===== config.mk =====
export PLATFORM = ihp-sg13g2
export DESIGN_NAME = mem_stage_ctrl
export DESIGN_NICKNAME = d
export VERILOG_FILES = /design/src/rtl/mem_stage_ctrl.sv
export SDC_FILE = /design/constraint.sdc
export NUM_CORES = 1
export LEC_CHECK = 0
export ABC_CLOCK_PERIOD_IN_PS = 3400
export BUFFER_PORTS_ARGS = -buffer_cell sg13g2_buf_2
export CAP_MARGIN = 0
export CORE_ASPECT_RATIO = 1.75
export CORE_MARGIN = 17
export CORE_UTILIZATION = 46
export CTS_CLUSTER_DIAMETER = 80
export DETAILED_ROUTE_END_ITERATION = 10
export PLACE_DENSITY_LB_ADDON = 0.12
export SYNTH_ARGS = -nofsm -noshare
export SYNTH_HDL_FRONTEND = slang
export SYNTH_SLANG_ARGS = --single-unit

===== constraint.sdc =====
create_clock -name clk -period 3.4 [get_ports clk]
set_input_delay 0.68 -clock clk [delete_from_list [all_inputs] [get_ports clk]]
set_output_delay 0.68 -clock clk [all_outputs]
set_load 0.005 [all_outputs]

===== src/rtl/mem_stage_ctrl.sv =====
// MEM-stage controller: decodes loads/stores, sequences data-memory access, and forms the MEM/WB register.
// Optional misalignment detection (adelW/adesW outputs) is enabled by defining MEM_ALIGN_CHECK_EN.
module mem_stage_ctrl (
  input  logic        clk,
  input  logic        rst,
  input  logic [31:0] instrM,
  input  logic [31:0] ALUOutM,
  input  logic [31:0] WriteDataM,
  input  logic [31:0] pcplusM,
  output logic        stallM,
  output logic        dmem_req,
  output logic        dmem_we,
  output logic [3:0]  dmem_be,
  output logic [31:0] dmem_addr,
  output logic [31:0] dmem_wdata,
  input  logic [31:0] dmem_rdata,
  input  logic        dmem_ack,
  output logic [31:0] instrW,
  output logic [31:0] ALUOutW,
  output logic [31:0] ReadDataW,
  output logic [31:0] pcplusW
`ifdef MEM_ALIGN_CHECK_EN
  ,
  output logic        adelW,
  output logic        adesW
`endif
);

  typedef enum logic {IDLE, ACCESS} state_t;

  localparam logic [5:0] OP_LB  = 6'h20;
  localparam logic [5:0] OP_LH  = 6'h21;
  localparam logic [5:0] OP_LW  = 6'h23;
  localparam logic [5:0] OP_LBU = 6'h24;
  localparam logic [5:0] OP_LHU = 6'h25;
  localparam logic [5:0] OP_SB  = 6'h28;
  localparam logic [5:0] OP_SH  = 6'h29;
  localparam logic [5:0] OP_SW  = 6'h2B;

  state_t      state_reg, state_next;
  logic [5:0]  opcode;
  logic        is_load, is_store, is_byte, is_half, is_word;
  logic        misaligned, mem_op;
  logic [3:0]  be_calc;
  logic [31:0] wdata_calc;
  logic [31:0] rdata_sel, rdata_next;
  logic [7:0]  rd_byte [4];
  logic [7:0]  lane_byte;
  logic [15:0] lane_half;

  assign opcode   = instrM[31:26];
  assign is_load  = (opcode == OP_LB) || (opcode == OP_LH) || (opcode == OP_LW) ||
                    (opcode == OP_LBU) || (opcode == OP_LHU);
  assign is_store = (opcode == OP_SB) || (opcode == OP_SH) || (opcode == OP_SW);
  assign is_byte  = (opcode == OP_LB) || (opcode == OP_LBU) || (opcode == OP_SB);
  assign is_half  = (opcode == OP_LH) || (opcode == OP_LHU) || (opcode == OP_SH);
  assign is_word  = (opcode == OP_LW) || (opcode == OP_SW);

`ifdef MEM_ALIGN_CHECK_EN
  assign misaligned = (is_word && (ALUOutM[1:0] != 2'b00)) || (is_half && ALUOutM[0]);
`else
  assign misaligned = 1'b0;
`endif
  // Misaligned ops bypass memory entirely and retire like non-memory instructions.
  assign mem_op = (is_load || is_store) && !misaligned;

  assign dmem_addr = {ALUOutM[31:2], 2'b00};

  always_comb begin
    be_calc    = 4'b1111;
    wdata_calc = WriteDataM;
    if (is_store && is_byte) begin
      be_calc    = 4'b0001 << ALUOutM[1:0];
      wdata_calc = {4{WriteDataM[7:0]}};
    end else if (is_store && is_half) begin
      be_calc    = ALUOutM[1] ? 4'b1100 : 4'b0011;
      wdata_calc = {2{WriteDataM[15:0]}};
    end
  end

  genvar gi;
  generate
    for (gi = 0; gi < 4; gi++) begin : g_lane
      assign rd_byte[gi] = dmem_rdata[8*gi +: 8];
    end
  endgenerate

  assign lane_byte = rd_byte[ALUOutM[1:0]];
  assign lane_half = ALUOutM[1] ? dmem_rdata[31:16] : dmem_rdata[15:0];

  always_comb begin
    case (opcode)
      OP_LB:   rdata_sel = {{24{lane_byte[7]}}, lane_byte};
      OP_LBU:  rdata_sel = {24'h0, lane_byte};
      OP_LH:   rdata_sel = {{16{lane_half[15]}}, lane_half};
      OP_LHU:  rdata_sel = {16'h0, lane_half};
      OP_LW:   rdata_sel = dmem_rdata;
      default: rdata_sel = 32'h0;
    endcase
  end

  assign rdata_next = (mem_op && is_load) ? rdata_sel : 32'h0;

  always_comb begin
    state_next = state_reg;
    stallM     = 1'b0;
    dmem_req   = 1'b0;
    dmem_we    = 1'b0;
    dmem_be    = 4'b0000;
    dmem_wdata = 32'h0;
    case (state_reg)
      IDLE: begin
        if (mem_op) begin
          state_next = ACCESS;
          stallM     = 1'b1;
        end
      end
      ACCESS: begin
        dmem_req   = 1'b1;
        dmem_we    = is_store;
        dmem_be    = be_calc;
        dmem_wdata = is_store ? wdata_calc : 32'h0;
        if (dmem_ack) state_next = IDLE;
        else          stallM     = 1'b1;
      end
      default: state_next = IDLE;
    endcase
  end

  always_ff @(posedge clk or posedge rst) begin
    if (rst) begin
      state_reg <= IDLE;
      instrW    <= 32'h0;
      ALUOutW   <= 32'h0;
      ReadDataW <= 32'h0;
      pcplusW   <= 32'h0000_3008;
    end else begin
      state_reg <= state_next;
      if (stallM) begin
        instrW    <= 32'h0;
        ALUOutW   <= 32'h0;
        ReadDataW <= 32'h0;
      end else begin
        instrW    <= instrM;
        ALUOutW   <= ALUOutM;
        ReadDataW <= rdata_next;
        pcplusW   <= pcplusM;
      end
    end
  end

`ifdef MEM_ALIGN_CHECK_EN
  always_ff @(posedge clk or posedge rst) begin
    if (rst) begin
      adelW <= 1'b0;
      adesW <= 1'b0;
    end else begin
      adelW <= !stallM && misaligned && is_load;
      adesW <= !stallM && misaligned && is_store;
    end
  end
`endif

endmodule


==> results.py <==
metrics = {
    "flow_run": {
        "cap_violations": 0,
    },
    "finish": {
        "n_antenna_cell": 0,
        "finish.net_count": 1091,
        "fin_area_um2": 14990,
        "regArea_um2": 6320,
        "mostFrequentLayoutCell": "buf_2",
        "finish.utilization_pct": 67.32,
        "syn_to_final_growth_pct": 43.24,
        "layout_common_cells": "buf_2 (359), dfrbpq_1 (129), and2_1 (71), buf_1 (60), mux2_1 (53)",
        "drive_gt1_share_pct": 46.28,
        "multi_input_comb_area_um2": 3373,
        "num-fill-cells": 1062,
    },
    "yosys": {
        "synth_area_um2": 10470,
        "synth.yosys.seq_area_share_pct": 60.39,
        "yosysWarnings": 1,
        "syn_area_per_cell_um2": 19.86,
        "ys_types": 28,
        "synth_seq_cells": 129,
        "netlist_instances": 527,
        "ys.flop_type": "dfrbpq_1",
    },
    "worst_setup_path": {
        "critPathRequiredTime_ns": 2.72,
        "critPathArrivalTime_ns": 2.04,
        "path_max_fanout": 8,
        "start_kind": "primary input",
        "endpoint_kind": "output port",
        "critPathKind": "in -> out",
    },
    "clock_network": {
        "cts_tree": "done",
        "insertion_delay_ns": 0.37,
        "post-cts-setup-buffers": 0,
        "hold_buffers": 0,
        "root_buffer": "buf_8",
        "htree_levels": 5,
        "cts_sinks": 129,
        "clk_pin_slew_ns": 0.02,
        "cts_buffers": 49,
        "cts_resized": 0,
        "clock_path_buffers": 3,
    },
    "status": {
        "status": "finished with violations",
        "violations": "fanout limit",
    },
    "sta": {
        "fin_crit_sh_pct": 79.90,
        "setup_viol": 0,
        "drv_fanout": 1,
        "fin_tns_setup_ns": 0,
        "relSlewSlack_pct": 76.98,
        "maxSlewViolCount": 0,
        "timing_hold_violations_final": 0,
        "fmax_ghz": 0.3681,
        "worstMarginPinSlew_ns": 0.5771,
        "holdWs_ns": 0.3150,
        "clock-skew-final_ns": 0.008518,
        "fin_crit_ns": 2.717,
        "rsz0062_at_grt": "no",
    },
    "placed_design": {
        "place.port_buffers": 359,
        "dp_hpwl_um": 23730,
        "gp_congestion": 0.6408,
        "placed_area_um2": 13480,
    },
    "grt": {
        "grt_max_degree": 17,
        "overflow": 0,
        "antenna_found_initial": 0,
        "grt_first_pass_wirelength_um": 41900,
        "grt_pass1_vias": 5389,
        "grt.total_usage_pct": 11.10,
    },
    "pwr": {
        "p_per_area_nw_per_um2": 299.8,
        "power_mw": 4.494,
        "leakagePower_nw": 583.9,
        "ir_drop_mv": 3.795,
    },
    "drt": {
        "initialDrtViolationCount": 270,
        "finalWirelength_um": 29040,
        "routedWlPerCell_um": 31.33,
        "via_count": 5042,
        "drc_errors": 0,
        "final_antenna_net_count": 0,
        "vias_per_cell": 5.439,
        "dr.pass1.iters": 4,
    },
    "die": {
        "fp.dieH_um": 233.5,
        "die-area_um2": 34570,
        "die-width_um": 148.0,
        "core_um2": 22270,
        "taps": 0,
        "initial_core_util_pct": 47.00,
        "rows": 52,
        "boundaryPins": 362,
    },
    "worst_hold_path": {
        "hold_class": "reg -> reg",
    },
}
## worst paths after layout
path                       startpoint        endpoint  depth (start not counted)  slack, ns
min in group asynchronous         rst       instrW[6]                          2       0.70
hold / removal             pcplusW[2]      pcplusW[2]                          1       0.31
max in group asynchronous         rst      pcplusW[0]                          6       1.85
hold reg to reg            pcplusW[2]      pcplusW[2]                          1       0.31
setup reg to reg            state_reg     pcplusW[28]                          7       1.72
setup / recovery           instrM[30]  dmem_wdata[23]                          8       0.68
## routing by layer
layer / global-route usage (%) / up-vias / wire length [um]
Metal4: 0.05212 / 0 / 574
Metal1: - / 2608 / -
Metal5: 0 / - / 0
Metal2: 26.57 / 2329 / 14420
Metal3: 18.55 / 105 / 14040
## critical path, stage by stage
cell and delay [ns]:
buf_2 0.07, nand2b_2 0.19, nor3_1 0.33, buf_1 0.23, buf_1 0.21, nand2_1 0.12, a21oi_1 0.10, buf_2 0.10
## cells by family (layout without fill, tap and decap cells)
kind of cell / count (synthesis) / in the layout / share of synthesized area, %
flops: 129 / 129 / 60.39
simple gates: 185 / 185 / 15.38
mux: 53 / 53 / 9.189
buf+inv: 83 / 482 / 7.316
compound gates: 76 / 76 / 7.660
other cells: 1 / 2 / 0.06935
## stage by stage
stage	setup WS [ns]	instances
after floorplan	0.3065	528
after global placement	0.8248	877
after detailed placement	0.7188	877
after CTS	0.7179	927
after global routing	0.6155	927
final	0.6834	927
## power by group
part           switching [mW]  internal (mW)
clock network           0.553           1.39
registers              0.0244           2.16
logic                   0.169          0.195
total                   0.746           3.75
## Yosys cell counts (4+ instances only)
library cell	number	area, um2
buf_1	41	297.6
nand3_1	10	90.72
buf_8	4	94.35
a22oi_1	9	97.64
nor3_1	9	81.65
buf_4	13	188.7
nor2_1	21	152.4
a21o_1	7	88.91
a21oi_1	38	344.7
nand2b_1	12	108.9
a21oi_2	13	188.7
dfrbpq_1	129	6320
mux2_1	53	961.6
inv_1	11	59.88
nand2_1	49	355.6
buf_2	13	117.9
o21ai_1	9	81.65
and2_1	71	644.1
## cell type report
type	count	area share, %
flip-flops and latches	129	42.16
repair buffers	420	24.73
multi-input cells	314	22.50
clock buffers	49	10.03
inverters	12	0.4478
tie cells	2	0.09683
clock inverters	1	0.03631
No activity file was read; power rests on OpenSTA's default activity.
